Note: the PDK is modified. The flow below ran on IHP SG13G2 with a modified .lib file, in which the cells' delays, pin capacitances and power were randomly rescaled. The results are therefore not those of the original IHP SG13G2. The other PDK files (.lef, .gds, wire RC) are unchanged.

### src/rtl/pipeline_stage_ctrl.sv
// ----------------------------------------------------------------------------
// pipeline_stage_ctrl
//   Sequencer for a 5-stage MIPS datapath. Drives a sync reset / enable pair
//   for each of the IF, ID, EXE, MEM and WB stages. It handles post-reset
//   hold-off, load-use stall bubbles, taken-branch flushes and debug
//   halt / single-step. It also keeps saturating stall and flush event
//   counters and a sticky stall-deadlock flag.
//
// Ports
//   i_clk            clock, all state updates on posedge
//   i_rst            asynchronous active-high reset
//   i_reg_stall      ID hazard: the instruction in ID must wait
//   i_branch_taken   branch in MEM resolved taken this cycle
//   i_debug_en       1 = halt pipeline
//   i_debug_step     debug step level; each 0->1 edge advances one cycle
//   o_<stg>_rst      per-stage synchronous reset (stg = if/id/exe/mem/wb)
//   o_<stg>_en       per-stage enable
//   o_stall_cnt      applied-stall cycle count, saturating
//   o_flush_cnt      applied-flush count, saturating
//   o_deadlock_err   sticky: stall held more than STALL_MAX consecutive
//                    applied cycles
//
// States
//   state   | meaning
//   --------+-----------------------------------------------------------
//   ST_INIT | post-reset hold-off, every stage held in reset
//   ST_RUN  | normal operation, advances every cycle unless debug_en
//   ST_HALT | debug halt, advances only on a debug_step rising edge
// ----------------------------------------------------------------------------
module pipeline_stage_ctrl #(
  parameter int RST_CYCLES = 4,
  parameter int CNT_W      = 16,
  parameter int STALL_MAX  = 3
) (
  input  logic             i_clk,
  input  logic             i_rst,
  input  logic             i_reg_stall,
  input  logic             i_branch_taken,
  input  logic             i_debug_en,
  input  logic             i_debug_step,
  output logic             o_if_rst,
  output logic             o_if_en,
  output logic             o_id_rst,
  output logic             o_id_en,
  output logic             o_exe_rst,
  output logic             o_exe_en,
  output logic             o_mem_rst,
  output logic             o_mem_en,
  output logic             o_wb_rst,
  output logic             o_wb_en,
  output logic [CNT_W-1:0] o_stall_cnt,
  output logic [CNT_W-1:0] o_flush_cnt,
  output logic             o_deadlock_err
);

  localparam int RC_W = (RST_CYCLES > 1) ? $clog2(RST_CYCLES) : 1;
  localparam int SR_W = $clog2(STALL_MAX + 2);

  localparam logic [RC_W-1:0] RC_LAST  = RC_W'(RST_CYCLES - 1);
  localparam logic [RC_W-1:0] RC_ONE   = RC_W'(1);
  localparam logic [SR_W-1:0] SR_LIMIT = SR_W'(STALL_MAX + 1);
  localparam logic [SR_W-1:0] SR_MAX   = SR_W'(STALL_MAX);
  localparam logic [SR_W-1:0] SR_ONE   = SR_W'(1);
  localparam logic [CNT_W-1:0] CNT_ONE = CNT_W'(1);

  typedef enum logic [1:0] {
    ST_INIT = 2'd0,
    ST_RUN  = 2'd1,
    ST_HALT = 2'd2
  } state_t;

  state_t           r_state;
  logic [RC_W-1:0]  r_rst_ctr;
  logic [SR_W-1:0]  r_stall_run;
  logic             r_step_q;
  logic [CNT_W-1:0] r_stall_cnt;
  logic [CNT_W-1:0] r_flush_cnt;
  logic             r_deadlock_err;

  logic w_step_pulse;
  logic w_advance;
  logic w_flush;
  logic w_stall;

  assign w_step_pulse = i_debug_step & ~r_step_q;

  // In RUN with debug_en already high the cycle is frozen, matching HALT.
  assign w_advance = ((r_state == ST_RUN)  & ~i_debug_en) |
                     ((r_state == ST_HALT) & w_step_pulse);

  // A flush wins over a stall: the stalled ID instruction is wrong-path anyway.
  assign w_flush = w_advance & i_branch_taken;
  assign w_stall = w_advance & ~i_branch_taken & i_reg_stall;

  always_ff @(posedge i_clk or posedge i_rst) begin
    if (i_rst) begin
      r_state        <= ST_INIT;
      r_rst_ctr      <= '0;
      r_stall_run    <= '0;
      r_step_q       <= 1'b0;
      r_stall_cnt    <= '0;
      r_flush_cnt    <= '0;
      r_deadlock_err <= 1'b0;
    end else begin
      r_step_q <= i_debug_step;

      case (r_state)
        ST_INIT: begin
          if (r_rst_ctr == RC_LAST) begin
            r_state <= i_debug_en ? ST_HALT : ST_RUN;
          end else begin
            r_rst_ctr <= r_rst_ctr + RC_ONE;
          end
        end
        ST_RUN: begin
          if (i_debug_en) begin
            r_state <= ST_HALT;
          end
        end
        ST_HALT: begin
          if (!i_debug_en) begin
            r_state <= ST_RUN;
          end
        end
        default: r_state <= ST_INIT;
      endcase

      if (w_flush) begin
        if (r_flush_cnt != '1) begin
          r_flush_cnt <= r_flush_cnt + CNT_ONE;
        end
        r_stall_run <= '0;
      end else if (w_stall) begin
        if (r_stall_cnt != '1) begin
          r_stall_cnt <= r_stall_cnt + CNT_ONE;
        end
        if (r_stall_run != SR_LIMIT) begin
          r_stall_run <= r_stall_run + SR_ONE;
        end
        // This stall takes the run to STALL_MAX+1 (or it is already there).
        if (r_stall_run >= SR_MAX) begin
          r_deadlock_err <= 1'b1;
        end
      end else if (w_advance) begin
        r_stall_run <= '0;
      end
    end
  end

  // Outputs are combinational so that an async reset reaches the stages at once.
  always_comb begin
    o_if_rst  = 1'b0;
    o_if_en   = 1'b0;
    o_id_rst  = 1'b0;
    o_id_en   = 1'b0;
    o_exe_rst = 1'b0;
    o_exe_en  = 1'b0;
    o_mem_rst = 1'b0;
    o_mem_en  = 1'b0;
    o_wb_rst  = 1'b0;
    o_wb_en   = 1'b0;
    if (r_state == ST_INIT) begin
      o_if_rst  = 1'b1;
      o_id_rst  = 1'b1;
      o_exe_rst = 1'b1;
      o_mem_rst = 1'b1;
      o_wb_rst  = 1'b1;
    end else if (w_flush) begin
      // IF fetches the branch target; wrong-path IF/ID/EXE become bubbles.
      o_if_en   = 1'b1;
      o_id_rst  = 1'b1;
      o_exe_rst = 1'b1;
      o_mem_rst = 1'b1;
      o_wb_en   = 1'b1;
    end else if (w_stall) begin
      // PC and ID hold, a bubble enters EXE, older instructions drain.
      o_exe_rst = 1'b1;
      o_mem_en  = 1'b1;
      o_wb_en   = 1'b1;
    end else if (w_advance) begin
      o_if_en   = 1'b1;
      o_id_en   = 1'b1;
      o_exe_en  = 1'b1;
      o_mem_en  = 1'b1;
      o_wb_en   = 1'b1;
    end
  end

  assign o_stall_cnt    = r_stall_cnt;
  assign o_flush_cnt    = r_flush_cnt;
  assign o_deadlock_err = r_deadlock_err;

endmodule
### config.mk
export PLATFORM = ihp-sg13g2
export DESIGN_NAME = pipeline_stage_ctrl
export DESIGN_NICKNAME = d
export VERILOG_FILES = /design/src/rtl/pipeline_stage_ctrl.sv
export SDC_FILE = /design/constraint.sdc
export NUM_CORES = 1
export LEC_CHECK = 0
export BUFFER_PORTS_ARGS = -buffer_cell sg13g2_buf_4
export CELL_PAD_IN_SITES_DETAIL_PLACEMENT = 1
export CELL_PAD_IN_SITES_GLOBAL_PLACEMENT = 2
export CORE_MARGIN = 25
export CORE_UTILIZATION = 30
export DETAILED_ROUTE_END_ITERATION = 10
export LIB_FILES = /design/modified/sg13g2_stdcell_typ_1p20V_25C.lib
export PLACE_DENSITY = 0.68
export SETUP_SLACK_MARGIN = 0.5
export SYNTH_ARGS = -nofsm -noshare
export SYNTH_HDL_FRONTEND = slang
export SYNTH_SLANG_ARGS = --single-unit
### constraint.sdc
create_clock -name i_clk -period 1.7 [get_ports i_clk]
set_clock_uncertainty 0.1 [all_clocks]
set_input_delay 0.255 -clock i_clk [delete_from_list [all_inputs] [get_ports i_clk]]
set_output_delay 0.255 -clock i_clk [all_outputs]
set_load 0.03 [all_outputs]
### ihp-sg13g2_excerpts/config.mk
# From ihp-sg13g2/config.mk (excerpt)
# The design's config.mk overrides what is set with ?=.
export DONT_USE_CELLS += \
sg13g2_lgcp_1 \
sg13g2_sighold \
sg13g2_slgcp_1 \
sg13g2_dfrbp_2
export IO_PLACER_V ?= Metal2
export IO_PLACER_H ?= Metal3
export MIN_ROUTING_LAYER    ?= Metal2
export MAX_ROUTING_LAYER    ?= Metal5
### ihp-sg13g2_excerpts/tech.lef
# From ihp-sg13g2/lef/sg13g2_tech.lef (excerpt)
LAYER Metal2
  TYPE ROUTING ;
  DIRECTION VERTICAL ;
  PITCH 0.48 ;
  WIDTH 0.20 ;
END Metal2
LAYER Metal3
  TYPE ROUTING ;
  DIRECTION HORIZONTAL ;
  PITCH 0.42 ;
  WIDTH 0.20 ;
END Metal3
LAYER Metal4
  TYPE ROUTING ;
  DIRECTION VERTICAL ;
  PITCH 0.48 ;
  WIDTH 0.20 ;
END Metal4
LAYER Metal5
  TYPE ROUTING ;
  DIRECTION HORIZONTAL ;
  PITCH 0.42 ;
  WIDTH 0.20 ;
END Metal5
# From ihp-sg13g2/lef/sg13g2_stdcell.lef (excerpt)
SITE CoreSite
  CLASS CORE ;
  SIZE 0.48 BY 3.78 ;
END CoreSite
### ihp-sg13g2_excerpts/setRC.tcl
# From ihp-sg13g2/setRC.tcl (excerpt)
# Resistance in kohm and capacitance in pF, per um of wire. Final timing uses extracted values instead.
set_layer_rc -layer Metal2 -resistance 2.53519E-03 -capacitance 1.69121E-04
set_layer_rc -layer Metal3 -resistance 1.54329E-03 -capacitance 1.82832E-04
set_layer_rc -layer Metal4 -resistance 6.31424E-04 -capacitance 1.66454E-04
set_layer_rc -layer Metal5 -resistance 6.84051E-04 -capacitance 8.57431E-05
set_wire_rc -signal -resistance 2.07259E-03 -capacitance 1.73072E-04
set_wire_rc -clock -resistance 2.48603E-03 -capacitance 1.44812E-04
### ihp-sg13g2_excerpts/modified/cells.lib
/* modified .lib (not the original values) */
/* Excerpt of the modified library that the flow read. It holds, for a selection of cell families,
   the type with the most instances after synthesis (run 1). It also covers part of the worst setup
   path after layout (run 1). Some of that path's arcs have their delay table, with only the index
   points near the path's slews and loads. Of an arc's conditions, only those that set its delay on
   the path are kept. Further tables are examples, with their first few index points only.
   Everything else is left out. */
/* /design/modified/sg13g2_stdcell_typ_1p20V_25C.lib (modified) */
library (sg13g2_stdcell_typ_1p20V_25C) {
  delay_model : table_lookup;
  capacitive_load_unit (1,pf);
  leakage_power_unit : "1pW";
  time_unit : "1ns";
  voltage_unit : "1V";
  input_threshold_pct_fall : 50;
  input_threshold_pct_rise : 50;
  nom_voltage : 1.2;
  output_threshold_pct_fall : 50;
  output_threshold_pct_rise : 50;
  slew_lower_threshold_pct_fall : 20;
  slew_lower_threshold_pct_rise : 20;
  slew_upper_threshold_pct_fall : 80;
  slew_upper_threshold_pct_rise : 80;
  power_lut_template (POWER_7x7ds1) {
    variable_1 : input_transition_time;
    variable_2 : total_output_net_capacitance;
  }
  lu_table_template (TIMING_DELAY_7x7ds1) {
    variable_1 : input_net_transition;
    variable_2 : total_output_net_capacitance;
  }
  power_lut_template (passive_POWER_7x1ds1) {
    variable_1 : input_transition_time;
  }
  cell (sg13g2_a21oi_1) {
    area : 9.072;
    cell_leakage_power : 107.608;
    pin (Y) {
      direction : "output";
      function : "!((A1*A2)+B1)";
    }
    pin (A1) {
      direction : "input";
      capacitance : 0.00298378;
    }
    pin (A2) {
      direction : "input";
      capacitance : 0.003019;
    }
    pin (B1) {
      direction : "input";
      capacitance : 0.00284951;
    }
  }
  cell (sg13g2_a22oi_1) {
    area : 10.8486;
    pin (Y) {
      direction : "output";
      function : "!((A1*A2)+(B1*B2))";
      timing () {
        related_pin : "A2";
        timing_sense : negative_unate;
        timing_type : combinational;
        when : "(A1 * B1)";
        cell_rise (TIMING_DELAY_7x7ds1) {
          index_1 ("0.0186, 0.0966, 0.174");
          index_2 ("0.001, 0.0234");
          values ( \
            "0.071214, 0.222917", \
            "0.106067, 0.262103", \
            "0.127885, 0.294997" \
          );
        }
      }
    }
    pin (A1) {
      direction : "input";
      capacitance : 0.00307257;
    }
    pin (A2) {
      direction : "input";
      capacitance : 0.00306473;
    }
    pin (B1) {
      direction : "input";
      capacitance : 0.00300749;
    }
    pin (B2) {
      direction : "input";
      capacitance : 0.00298524;
    }
  }
  cell (sg13g2_and4_1) {
    area : 14.5152;
    cell_leakage_power : 170.138;
    pin (X) {
      direction : "output";
      function : "(A*B*C*D)";
      timing () {
        related_pin : "A";
        timing_sense : positive_unate;
        timing_type : combinational;
        cell_rise (TIMING_DELAY_7x7ds1) {
          index_1 ("0.0186, 0.0966, 0.174");
          index_2 ("0.001, 0.0234, 0.039");
          values ( \
            "0.0933021, 0.161253, 0.198619", \
            "0.117965, 0.186479, 0.223778", \
            "0.138108, 0.207374, 0.244922" \
          );
        }
      }
    }
    pin (A) {
      direction : "input";
      capacitance : 0.00284372;
    }
    pin (B) {
      direction : "input";
      capacitance : 0.00299495;
    }
    pin (C) {
      direction : "input";
      capacitance : 0.00298943;
    }
    pin (D) {
      direction : "input";
      capacitance : 0.00299898;
    }
  }
  cell (sg13g2_buf_1) {
    area : 7.2576;
    cell_leakage_power : 109.214;
    pin (X) {
      direction : "output";
      function : "A";
    }
    pin (A) {
      direction : "input";
      capacitance : 0.00285187;
    }
  }
  cell (sg13g2_buf_8) {
    area : 23.5872;
    pin (X) {
      direction : "output";
      function : "A";
      timing () {
        related_pin : "A";
        timing_sense : positive_unate;
        timing_type : combinational;
        cell_fall (TIMING_DELAY_7x7ds1) {
          index_1 ("0.0186, 0.0966, 0.174");
          index_2 ("0.001, 0.1872, 0.312");
          values ( \
            "0.0888875, 0.181303, 0.231666", \
            "0.141279, 0.235401, 0.285848", \
            "0.176161, 0.273334, 0.323802" \
          );
        }
      }
    }
    pin (A) {
      direction : "input";
      capacitance : 0.0107929;
    }
  }
  cell (sg13g2_dfrbpq_1) {
    area : 48.9888;
    cell_leakage_power : 571.778;
    pin (Q) {
      direction : "output";
      function : "IQ";
    }
    pin (CLK) {
      direction : "input";
      capacitance : 0.00318513;
      internal_power () {
        rise_power (passive_POWER_7x1ds1) {
          index_1 ("0.0186, 0.0966, 0.174");
          values ( \
            "0.00784323, 0.00756895, 0.0075877" \
          );
        }
      }
    }
    pin (D) {
      direction : "input";
      capacitance : 0.00163256;
    }
    pin (RESET_B) {
      direction : "input";
      capacitance : 0.00584966;
    }
    ff (IQ,IQN) {
      clear : "RESET_B'";
      clocked_on : "CLK";
      next_state : "D";
    }
  }
  cell (sg13g2_dfrbpq_2) {
    area : 50.8032;
    pin (Q) {
      direction : "output";
      function : "IQ";
      timing () {
        related_pin : "CLK";
        timing_sense : non_unate;
        timing_type : rising_edge;
        cell_fall (TIMING_DELAY_7x7ds1) {
          index_1 ("0.0186, 0.0966, 0.174");
          index_2 ("0.001, 0.0468, 0.078");
          values ( \
            "0.130101, 0.178752, 0.206098", \
            "0.159411, 0.208006, 0.235381", \
            "0.179157, 0.227748, 0.255126" \
          );
        }
      }
    }
    pin (CLK) {
      direction : "input";
      capacitance : 0.00319592;
    }
    pin (D) {
      direction : "input";
      capacitance : 0.00163677;
    }
    pin (RESET_B) {
      direction : "input";
      capacitance : 0.00590033;
    }
    ff (IQ,IQN) {
      clear : "RESET_B'";
      clocked_on : "CLK";
      next_state : "D";
    }
  }
  cell (sg13g2_inv_1) {
    area : 5.4432;
    cell_leakage_power : 58.593;
    pin (Y) {
      direction : "output";
      function : "!(A)";
      timing () {
        related_pin : "A";
        timing_sense : negative_unate;
        timing_type : combinational;
        cell_rise (TIMING_DELAY_7x7ds1) {
          index_1 ("0.0186, 0.0966");
          index_2 ("0.001, 0.0234");
          values ( \
            "0.027968, 0.11546", \
            "0.0541734, 0.173235" \
          );
        }
      }
    }
    pin (A) {
      direction : "input";
      capacitance : 0.00381371;
    }
  }
  cell (sg13g2_mux2_1) {
    area : 18.144;
    cell_leakage_power : 376.899;
    pin (X) {
      direction : "output";
      function : "(!S*A0)+(S*A1)";
      timing () {
        related_pin : "A0";
        timing_sense : positive_unate;
        timing_type : combinational;
        cell_rise (TIMING_DELAY_7x7ds1) {
          index_1 ("0.0186, 0.0966");
          index_2 ("0.001, 0.0234, 0.039");
          values ( \
            "0.0972031, 0.184091, 0.238706", \
            "0.140898, 0.228195, 0.282929" \
          );
        }
      }
    }
    pin (A0) {
      direction : "input";
      capacitance : 0.00264152;
    }
    pin (A1) {
      direction : "input";
      capacitance : 0.00274038;
    }
    pin (S) {
      direction : "input";
      capacitance : 0.00479779;
    }
  }
  cell (sg13g2_nand2_2) {
    area : 10.8864;
    pin (Y) {
      direction : "output";
      function : "!(A*B)";
      timing () {
        related_pin : "A";
        timing_sense : negative_unate;
        timing_type : combinational;
        cell_fall (TIMING_DELAY_7x7ds1) {
          index_1 ("0.0186, 0.0966");
          index_2 ("0.001, 0.0468");
          values ( \
            "0.0330332, 0.1529", \
            "0.0579104, 0.202163" \
          );
        }
      }
    }
    pin (A) {
      direction : "input";
      capacitance : 0.00575937;
    }
    pin (B) {
      direction : "input";
      capacitance : 0.00588452;
    }
  }
  cell (sg13g2_nand3_1) {
    area : 9.072;
    cell_leakage_power : 88.0566;
    pin (Y) {
      direction : "output";
      function : "!(A*B*C)";
      internal_power () {
        related_pin : "C";
        rise_power (POWER_7x7ds1) {
          index_1 ("0.0186, 0.0966, 0.174");
          index_2 ("0.001, 0.0234");
          values ( \
            "0.00160658, 0.00161472", \
            "0.00146154, 0.00154183", \
            "0.00150245, 0.0015033" \
          );
        }
      }
    }
    pin (A) {
      direction : "input";
      capacitance : 0.00296616;
    }
    pin (B) {
      direction : "input";
      capacitance : 0.00309977;
    }
    pin (C) {
      direction : "input";
      capacitance : 0.00306855;
    }
  }
  cell (sg13g2_nor2_1) {
    area : 7.2576;
    cell_leakage_power : 124.385;
    pin (Y) {
      direction : "output";
      function : "!(A+B)";
    }
    pin (A) {
      direction : "input";
      capacitance : 0.0040137;
    }
    pin (B) {
      direction : "input";
      capacitance : 0.00385316;
    }
  }
  cell (sg13g2_nor2b_1) {
    area : 9.072;
    pin (Y) {
      direction : "output";
      function : "!(A+!B_N)";
      timing () {
        related_pin : "B_N";
        timing_sense : positive_unate;
        timing_type : combinational;
        cell_fall (TIMING_DELAY_7x7ds1) {
          index_1 ("0.0186, 0.0966");
          index_2 ("0.001, 0.0234");
          values ( \
            "0.0724823, 0.13889", \
            "0.113558, 0.181419" \
          );
        }
      }
    }
    pin (A) {
      direction : "input";
      capacitance : 0.00385899;
    }
    pin (B_N) {
      direction : "input";
      capacitance : 0.00299103;
    }
  }
  cell (sg13g2_o21ai_1) {
    area : 9.072;
    cell_leakage_power : 227.952;
    pin (Y) {
      direction : "output";
      function : "!((A1+A2)*B1)";
      timing () {
        related_pin : "A1";
        timing_sense : negative_unate;
        timing_type : combinational;
        cell_rise (TIMING_DELAY_7x7ds1) {
          index_1 ("0.0186, 0.0966, 0.174");
          index_2 ("0.001, 0.0234");
          values ( \
            "0.0842203, 0.28177", \
            "0.120139, 0.3226", \
            "0.143494, 0.357544" \
          );
        }
      }
    }
    pin (A1) {
      direction : "input";
      capacitance : 0.00384357;
    }
    pin (A2) {
      direction : "input";
      capacitance : 0.00380828;
    }
    pin (B1) {
      direction : "input";
      capacitance : 0.00365898;
    }
  }
  cell (sg13g2_or2_1) {
    area : 9.072;
    cell_leakage_power : 139.023;
    pin (X) {
      direction : "output";
      function : "(A+B)";
    }
    pin (A) {
      direction : "input";
      capacitance : 0.00259219;
    }
    pin (B) {
      direction : "input";
      capacitance : 0.00241198;
    }
  }
  cell (sg13g2_or2_2) {
    area : 10.8864;
    pin (X) {
      direction : "output";
      function : "(A+B)";
      timing () {
        related_pin : "B";
        timing_sense : positive_unate;
        timing_type : combinational;
        cell_fall (TIMING_DELAY_7x7ds1) {
          index_1 ("0.0186, 0.0966, 0.174");
          index_2 ("0.001, 0.0468, 0.078");
          values ( \
            "0.165629, 0.279535, 0.333954", \
            "0.215411, 0.329672, 0.38454", \
            "0.255947, 0.37226, 0.427483" \
          );
        }
      }
    }
    pin (A) {
      direction : "input";
      capacitance : 0.00257889;
    }
    pin (B) {
      direction : "input";
      capacitance : 0.00239781;
    }
  }
  cell (sg13g2_xnor2_1) {
    area : 14.5152;
    cell_leakage_power : 354.476;
    pin (Y) {
      direction : "output";
      function : "!(A^B)";
      timing () {
        related_pin : "A";
        timing_sense : non_unate;
        timing_type : combinational;
        cell_rise (TIMING_DELAY_7x7ds1) {
          index_1 ("0.0186, 0.0966");
          index_2 ("0.001, 0.0234, 0.039");
          values ( \
            "0.0805062, 0.275894, 0.408994", \
            "0.121268, 0.323503, 0.457141" \
          );
        }
      }
      internal_power () {
        related_pin : "B";
        rise_power (POWER_7x7ds1) {
          index_1 ("0.0186, 0.0966");
          index_2 ("0.001, 0.0234");
          values ( \
            "0.00668191, 0.00665414", \
            "0.00639867, 0.0065311" \
          );
        }
      }
    }
    pin (A) {
      direction : "input";
      capacitance : 0.00528448;
    }
    pin (B) {
      direction : "input";
      capacitance : 0.00478301;
    }
  }
}
(results with the modified .lib)
# Word-level counts from Yosys, hierarchy flattened
# Cells that the tools add are included.
# op_classes
mux,26
eq_ne,10
n_lt_le_gt_ge,1
bitwise_logic,12
reduce_logical,8
n_addsub,4
# ops
operator,count
$add 16x1->16 const B,2
$ne 16x16->1 const B,2
$mux 1,17
$mux 3,4
$reduce_and 3->1,3
$mux 2,4
$and 1x1->1,6
$ne 2x2->1 const B,3
$pmux 2 s3,1
$reduce_and 2->1,3
$not 1->1,5
$eq 2x2->1 const B,2
$add 3x1->3 const B,1
$ge 3x2->1 const B,1
$ne 3x2->1 const B,1
$ne 3x3->1 const B,1
$reduce_bool 3->1,1
$add 2x1->2 const B,1
$eq 2x1->1 const B,1
$logic_not 2->1,1
$or 1x1->1,1
# word_totals
output_inout_bits,43
input_bits,6
register_bits,41
wordCells,68

# Depth between registers and ports, before layout
# Gate-level depths: netlist (run 1).
# logic_depth
word_depth,9
depth_mapped,7
ltp_nobuf,5

# Worst setup path before layout (run 1)
# OpenSTA, ideal clock, no wires.
# synth_timing
kind,input to output
startpoint,input port i_debug_step
endpoint,output port o_id_en
arrival_ns,1.652
path_buffers,3
stages,6
setup_slack_ns,-0.307
required_ns,1.345
cell_sequence,nor2b_1 > a22oi_1 > buf_4 > buf_1 > nor3_1 > buf_1
# synth_via
elab_chain_len,8
elab_cells_between_ends,10
cone_classes,mux: 4; bitwise: 6
# synth_lines
item,line_no,source
from (decl),40,"input logic i_debug_step,"
$and 1x1->1 (*),85,assign w_step_pulse = i_debug_step & ~r_step_q;
$and 1x1->1 (*),89,((r_state == ST_HALT) & w_step_pulse);
$or 1x1->1 (*),88,assign w_advance = ((r_state == ST_RUN) & ~i_debug_en) |
$and 1x1->1 (2 in series),93,assign w_stall = w_advance & ~i_branch_taken & i_reg_stall;
$mux 1,-,
$mux 1 (*) (2 in series),-,
to (decl),44,"output logic o_id_en,"
# Mark *: on every way between the ends. The rest lies on a longest branch, timed or not.

# Worst setup path after layout (run 1)
# layout_timing
startpoint,register r_state[1]
endpoint,output port o_exe_rst
# layout_via
elab_chain_len,8
elab_cells_between_ends,12
cone_classes,eq/ne: 2; mux: 3; bitwise: 6; reduce/logical: 1
# layout_lines
item,line_no,source
from (decl),72,state_t r_state;
from (signal assigned),110,r_state <= i_debug_en ? ST_HALT : ST_RUN;
$eq 2x1->1 / $eq 2x2->1 (equally long branches),"88, 89",
"$and 1x1->1, on equally long branches","88, 89",
$or 1x1->1,88,
$and 1x1->1 (2 in series),93,
$mux 1,175,end else if (w_stall) begin
$mux 1,168,end else if (w_flush) begin
$mux 1 (*),162,if (r_state == ST_INIT) begin
to (decl),45,"output logic o_exe_rst,"
# Marked as above.

# Cells and area after synthesis (run 1), for the excerpt's cell types
# synth_cell_usage
cell_type,count,area_um2
dfrbpq_1,41,2008.5
xnor2_1,17,246.8
nand3_1,17,154.2
a21oi_1,13,117.9
nor2_1,13,94.3
inv_1,11,59.9
nor2b_1,6,54.4
o21ai_1,4,36.3
or2_1,4,36.3
buf_1,4,29.0
and4_1,3,43.5
mux2_1,2,36.3
a22oi_1,2,21.7
types not in the excerpt (14),51,535.2
total,188,3474.5

# Slew, load and delay along the final worst setup path (run 1)
# Loads are pin plus wire capacitance. Wire resistance can move a delay away from a plain table lookup.
# layout_launch
kind,register to output
launch_clock_arrival_ns,0.3695
# layout_arcs
cell_type,arc,edges,wire_delay_in_ns,in_slew_ns,output_load_pF,arc_delay_ns
dfrbpq_2,CLK to Q,rise to fall,0.0000,0.0694,0.0152,0.1642
nor2b_1,B_N to Y,fall to fall,0.0002,0.0283,0.0036,0.0854
a22oi_1,A2 to Y,fall to rise,0.0000,0.0313,0.0117,0.1499
buf_8,A to X,rise to rise,0.0001,0.1539,0.0248,0.1712
nand2b_1,A_N to Y,rise to rise,0.0005,0.0446,0.0114,0.1112
nand2_2,A to Y,rise to fall,0.0001,0.0737,0.0104,0.0787
or2_2,B to X,fall to fall,0.0001,0.0599,0.0118,0.2188
buf_8,A to X,fall to fall,0.0001,0.0653,0.0337,0.1365
# layout_path_end
arrival_ns,1.4872
required_ns,1.3450
setup_slack_ns,-0.1422

(results with the modified .lib)
==> key figures, run 1 <==
Worst setup path
  – Critical path, cell by cell: nor2b_1 -> a22oi_1 -> buf_8 -> nand2b_1 -> nand2_2 -> or2_2 -> buf_8
  – CP max stage delay: between 0.2 and 0.25 ns
  – Worst Path Buf+Inv: 2
  – R2r setup slk: -0.09 ns
  – Crit. End Element: primary output
  – Worst Path Arrival: ~1.5 ns
  – Most common cell on crit path: buf_8
  – CP required: 1.34 ns
  – Critical R2R Capture: o_flush_cnt[6]
  – Worst reg2reg path startpoint: r_state[1]
  – Highest net fanout along the worst path: 4
  – Reg2reg path depth: 11
  – CP Launch Type: register
  – Slowest CP cell: or2_2
  – Crit Path Class: register to primary output
  – CP delay by family, top: simple AND/OR/NAND/NOR gates

Clock network
  – Root Driver: buf_4
  – Worst skew pair latency: approximately 0.37 ns
  – CTS sink count: 41
  – Clock transition at the registers of the reported paths: 0.07 ns
  – Total CTS buffers: 9
  – CTS tree: done
  – Clock tree buffer depth: 2
  – H-tree depth: 3

Die
  – N_taps: 0
  – Initial Util: 0.307
  – Full die area: 24800 µm²
  – Core box area: between 10000 and 15000 µm²
  – Die span in x: 158 µm
  – I/O Pins: 49
  – Rows: 28
  – Die height: 158 µm

Cells and area
  – Fillcell total: 748
  – Post-layout util: 0.468
  – NumNets Final: 299
  – Multi-input gate area: ~1500 µm²
  – Area Overhead vs Synth: 52.5%
  – Share of layout cells above drive strength 1: 0.409
  – Design area: 5300 µm²
  – FF+latch area: 2030 µm²
  – N_diodes: 0

Route
  – Initial drt markers: 78
  – Avg WL per Cell: roughly 26 µm
  – Pre-antenna DRT Iters: 4
  – Residual DRC: 0
  – Final WL: 7730 µm
  – Vias per std cell: 5.41
  – Antenna viol nets, final: 0
  – Vias: between 1.5k and 2k

Synth
  – Post-synth top cells: dfrbpq_1, nand3_1, xnor2_1
  – Most common cell in the netlist: dfrbpq_1
  – Top FF cell, synth: dfrbpq_1
  – Post-Syn Area: 3470 µm²
  – Dominant cell type by area after synthesis: dfrbpq_1
  – Yosys top cell area share: 0.578
  – Synth Net Count: between 150 and 200
  – #FFs+latches synth: 41
  – Netlist cell types: 27
  – Sequential fraction of the synthesis area: 0.578
  – Synth top area cells: dfrbpq_1, xnor2_1, nand3_1, a21oi_1, nor2_1
  – Post-Synthesis Cells: 188
  – Synthesized area per cell: ~18 µm²
  – Ys Warns: 1

STA
  – Final Hold Vio Count: 0
  – Post-route worst setup slack: -0.142 ns
  – FMAX: 0.543 GHz
  – RSZ-0062 raised after global routing: yes
  – Setup TNS: -0.977 ns
  – Max-fanout violation count: 0
  – Max Slew Vio Count: 0
  – Slew headroom: 0.854
  – Hold WS: ~0.090 ns
  – Tcrit/Tclk final: 1.08
  – Least-Margin Pin Slew: between 0.3 and 0.4 ns
  – Final Setup Violations: 14
  – Minimum clock period: 1.84 ns

Global route
  – Number of global-route vias before repair: 1726
  – All-layer global routing usage: 0.0442
  – Antenna violations before repair: 0
  – First-pass GRT wire length: 11800 µm
  – Largest net degree at the start of global routing: 9
  – Overflow left after global routing: 0

Placement
  – Dpl cell area: 4370 µm²
  – DPL Wire Length: 5670 µm
  – Port bufs: 48
  – RD Place Congestion: 0.483

Power and ir drop
  – Pwr/cell area: 399 nW/µm²
  – Tot Pwr: 2110 µW
  – Lkg Pwr: ~0.64 µW
  – Peak supply drop: 0.00650 V

Worst hold path
  – HP Class: primary input to asynchronous set/reset pin

Run status
  – Status: finished, violations left
  – Failing checks: setup timing

Flow run
  – Max-Cap Viols: 0
worst register-to-register path: stages, from the launching register on:
cell and delay [ns]:
dfrbpq_2 0.17, nor2b_1 0.12, a22oi_1 0.13, buf_8 0.16
nand2b_1 0.14, buf_1 0.13, buf_1 0.09, buf_1 0.09
buf_2 0.12, buf_8 0.12, nor4_2 0.12, xor2_1 0.22
area by class of cell:
class	instances	area share
Sequential cell	41	0.384
Timing Repair Buffer	99	0.289
Multi-Input combinational cell	131	0.276
Clock buffer	16	0.0366
Inverter	11	0.0144
worst max-delay path by stage:
stage	to	cells past startpoint	startpoint	slack, ns
5_1_grt	o_exe_rst	7	r_state[1]	-0.24
6_report	o_exe_rst	7	r_state[1]	-0.14
4_1_cts	o_exe_rst	7	r_state[1]	-0.17
3_5_place_dp	o_stall_cnt[11]	8	i_debug_step	-0.05
3_3_place_gp	o_stall_cnt[3]	9	i_debug_step	-0.02
2_1_floorplan	o_id_en	6	i_debug_step	0.07
what timing repair did:
| item | CTS | global route |
|---|---|---|
| setup buffers | 10 | 18 |
| resized for setup | 29 | 39 |
| endpoints found under the setup margin | 46 | 52 |
| pin swaps | 11 | 17 |
| hold endpoints to repair | 3 | 0 |
| hold buffers | 2 | 0 |
cell usage in the layout, fill, tap and decap left out, types with 3 or more instances in the layout:
| cell | count |
|---|---|
| nand2_1 | 8 |
| nor2b_1 | 4 |
| nand2b_1 | 8 |
| nor4_2 | 5 |
| dfrbpq_1 | 27 |
| buf_1 | 28 |
| and2_1 | 3 |
| a21o_1 | 3 |
| buf_4 | 40 |
| o21ai_1 | 4 |
| nand3_1 | 17 |
| buf_16 | 3 |
| nor3_2 | 4 |
| nand4_1 | 6 |
| buf_8 | 27 |
| a21oi_1 | 12 |
| xnor2_1 | 17 |
| nand2_2 | 3 |
| nor2_2 | 3 |
| dfrbpq_2 | 14 |
| inv_1 | 8 |
| xor2_1 | 5 |
| nor2_1 | 11 |
| and4_1 | 3 |
| buf_2 | 15 |
power by group:
part           switching, µW  internal, µW
clock                    271           239
combinational            253           213
sequential               108          1030
total                    631          1480
stage by stage:
step,setup slack (ns),cells
3_3_place_gp,-0.0168,252
5_1_grt,-0.241,298
4_1_cts,-0.173,280
6_report,-0.142,298
2_1_floorplan,0.0663,188
3_5_place_dp,-0.0489,252
kinds of logic after synthesis:
group                     Yosys count  share of synthesized area
xor gates and xnor gates           22                     0.0919
muxes                               2                     0.0104
and+or+nand+nor                    85                      0.228
AOI/OAI and AO/OA                  22                     0.0616
buffers and inverters              16                     0.0298
DFF                                41                      0.578
registers in the layout, summed over array words and instances, names as in the netlist:
register,count
o_flush_cnt,16
o_stall_cnt,16
r_stall_run,3
r_rst_ctr,2
r_state,2
o_deadlock_err,1
r_step_q,1
layer usage:
layer / track usage / wire, µm / vias up
Metal1: - / - / 896
Metal2: 0.115 / 4420 / 708
Metal3: 0.0671 / 3270 / 8
Metal4: 0 / 43 / 0
Metal5: 0 / 0 / -
Power figures use the tool's default switching activity.
==> run 2: changes to the inputs <==
--- a/config.mk
+++ b/config.mk
@@ -13,6 +13,7 @@
 export DETAILED_ROUTE_END_ITERATION = 10
 export LIB_FILES = /design/modified/sg13g2_stdcell_typ_1p20V_25C.lib
 export PLACE_DENSITY = 0.68
+export REMOVE_ABC_BUFFERS = 1
 export SETUP_SLACK_MARGIN = 0.5
 export SYNTH_ARGS = -nofsm -noshare
 export SYNTH_HDL_FRONTEND = slang
(results with the modified .lib)
==> run 2 against run 1 <==
Effect of this change: the flow still finishes with violations (setup timing); clock-buffer cell count unchanged; wire length increased by 0.26%; largest power group unchanged; first-iteration DRC count down 19%; total power increased by 9.1%; critical path depth unchanged; flip-flop and latch count unchanged; register-to-register slack about the same; fmax is 2.2% lower; final cell count grew 2.3%; combinational power up 50%; non-clock buffer count rose by 7; via count fell by 0.37%.
==> key figures, run 2 (synthesized netlist as in run 1, its figures left out) <==
Die
  – Core box area: 11300 µm² (unchanged)
  – Rows: 28 (unchanged)
  – Die height: 158 µm (unchanged)
  – Full die area: 24800 µm² (unchanged)
  – Initial Util: 0.307 (unchanged)
  – Die span in x: 158 µm (unchanged)
  – N_taps: 0 (unchanged)
  – I/O Pins: 49 (unchanged)

Placement
  – Port bufs: 48 (unchanged)
  – Dpl cell area: 4390 µm² (+0.37%)
  – RD Place Congestion: 0.492 (+1.9%)
  – DPL Wire Length: 5500 µm (-2.9%)

Clock network
  – Worst skew pair latency: 0.37 ns (about the same)
  – H-tree depth: 3 (unchanged)
  – Clock tree buffer depth: 2 (unchanged)
  – Total CTS buffers: 9 (unchanged)
  – CTS tree: done
  – Clock transition at the registers of the reported paths: 0.07 ns (about the same)
  – CTS sink count: 41 (unchanged)
  – Root Driver: buf_4

Power and ir drop
  – Lkg Pwr: 0.621 µW (-2.8%)
  – Pint: 1640 µW (+11%)
  – Tot Pwr: 2310 µW (+9.1%)
  – Switching Share: 0.288 (-0.0103)
  – Reg power frac: 0.482 (-0.056)
  – Sw Pwr: 665 µW (+5.3%)
  – Pwr/cell area: 426 nW/µm² (+6.9%)
  – Clock power share: 0.215 (-0.027)
  – Peak supply drop: 0.00567 V (-13%)
  – Logic pwr share: 0.302 (+0.082)

Route
  – DR WL Metal3: 3050 µm (-6.6%)
  – Initial drt markers: 63 (-19%)
  – WL Metal4: 28 µm (-35%)
  – Avg WL per Cell: 25.4 µm (-2.0%)
  – Pre-antenna DRT Iters: 2 (-2)
  – Final WL: 7750 µm (+0.26%)
  – Metal2 Wirelength: 4670 µm (+5.7%)
  – Antenna viol nets, final: 0 (unchanged)
  – Vias: 1606 (-0.37%)
  – Residual DRC: 0 (unchanged)
  – Vias per std cell: 5.27 (-2.7%)

STA
  – Final Setup Violations: 15 (+1)
  – Post-route worst setup slack: -0.183 ns (-0.0406 ns)
  – Max Slew Vio Count: 0 (unchanged)
  – Minimum clock period: 1.88 ns (+0.0406 ns)
  – Slew headroom: 0.854 (about the same)
  – Final Hold Vio Count: 0 (unchanged)
  – RSZ-0062 raised after global routing: yes
  – Tcrit/Tclk final: 1.11 (+0.0239)
  – Hold WS: 0.0651 ns (-0.0254 ns)
  – FMAX: 0.531 GHz (-2.2%)
  – Max-fanout violation count: 0 (unchanged)
  – Least-Margin Pin Slew: 0.366 ns (+0.000350 ns)

Worst hold path
  – HP Class: primary input to register

Run status
  – Status: finished, violations left
  – Failing checks: setup timing

Cells and area
  – FF+latch area: 2040 µm² (about the same)
  – Share of layout cells above drive strength 1: 0.466 (+0.0562)
  – Fillcell total: 757 (+1.2%)
  – Multi-input gate area: 1510 µm² (+3.5%)
  – Area Overhead vs Synth: 55.7%
  – Most frequent cells in the layout: buf_4, buf_1, dfrbpq_1
  – NumNets Final: 306 (+2.3%)
  – Design area: 5410 µm² (+2.1%)
  – N_diodes: 0 (unchanged)
  – Commonest non-fill, non-tap cell in the layout: buf_4

Worst setup path
  – Crit. End Element: primary output
  – CP Launch Type: register
  – Worst Path Arrival: 1.53 ns (+0.04 ns)
  – Highest net fanout along the worst path: 6 (+2)
  – Crit Path Class: register to primary output
  – CP required: 1.34 ns (about the same)

Global route
  – Number of global-route vias before repair: 1711 (-0.87%)
  – Overflow left after global routing: 0 (unchanged)
  – All-layer global routing usage: 0.0429 (-0.00134)
  – First-pass GRT wire length: 11500 µm (-3.2%)
  – Antenna violations before repair: 0 (unchanged)
  – Largest net degree at the start of global routing: 9 (unchanged)

Flow run
  – Max-Cap Viols: 0 (unchanged)
run 2: area by class of cell:
cell class,instances,share of cell area
clock buffers,16,0.0359
inverters,11,0.0158
multi-input cells,131,0.280
flip-flops and latches,41,0.376
repair buffers,106,0.292
run 2: power groups by stage:
stage                     Combinational [µW]  Sequential, µW  Clock (µW)
after floorplan                          121            1200           0
after global placement                   396            1130           0
after detailed placement                 397            1130           0
after CTS                                510            1090         515
after global routing                     747            1120         562
final                                    697            1110         497
run 2: worst paths after layout:
check	cells past startpoint	slack (ns)	start	to
worst max-delay path	7	-0.18	r_state[1]	o_exe_rst
worst min-delay path	3	0.07	i_debug_en	r_state[1]
worst max register to register	11	-0.09	r_state[1]	o_flush_cnt[6]
worst min register to register	1	0.17	o_deadlock_err	o_deadlock_err
max in group asynchronous	3	0.88	i_rst	r_rst_ctr[1]
min in group asynchronous	2	0.15	i_rst	o_stall_cnt[0]
run 2: what timing repair did:
action | 4_1_cts | 5_1_grt
gates resized for setup | 49 | 45
endpoints found under the hold margin | 1 | 0
setup buffers | 18 | 13
hold buffers | 1 | 0
pin swaps | 31 | 20
setup endpoints to repair | 45 | 52
run 2: critical path, cell delays in order, from the launching register on:
cell	delay [ns]
dfrbpq_2	0.16
nor2b_2	0.09
a22oi_1	0.13
buf_4	0.22
nand2b_1	0.13
nand2_2	0.08
or2_1	0.20
buf_8	0.15
run 2: stage by stage:
step                utilization  setup WS [ns]  std cells  TNS [ns]
floorplan                     -         -0.589        183     -2.07
global placement          0.387        -0.0454        257    -0.289
detailed placement        0.387        -0.0760        257    -0.503
CTS                       0.439         -0.169        292    -0.859
global route              0.477         -0.321        305     -3.78
finish                    0.477         -0.183        305     -1.10
run 2: per-layer routing:
metal,vias to the layer above,share of wire,global-route usage
Metal1,908,-,-
Metal5,-,0,0
Metal3,3,0.39,0.0640
Metal2,695,0.60,0.113
Metal4,0,0.0036,0
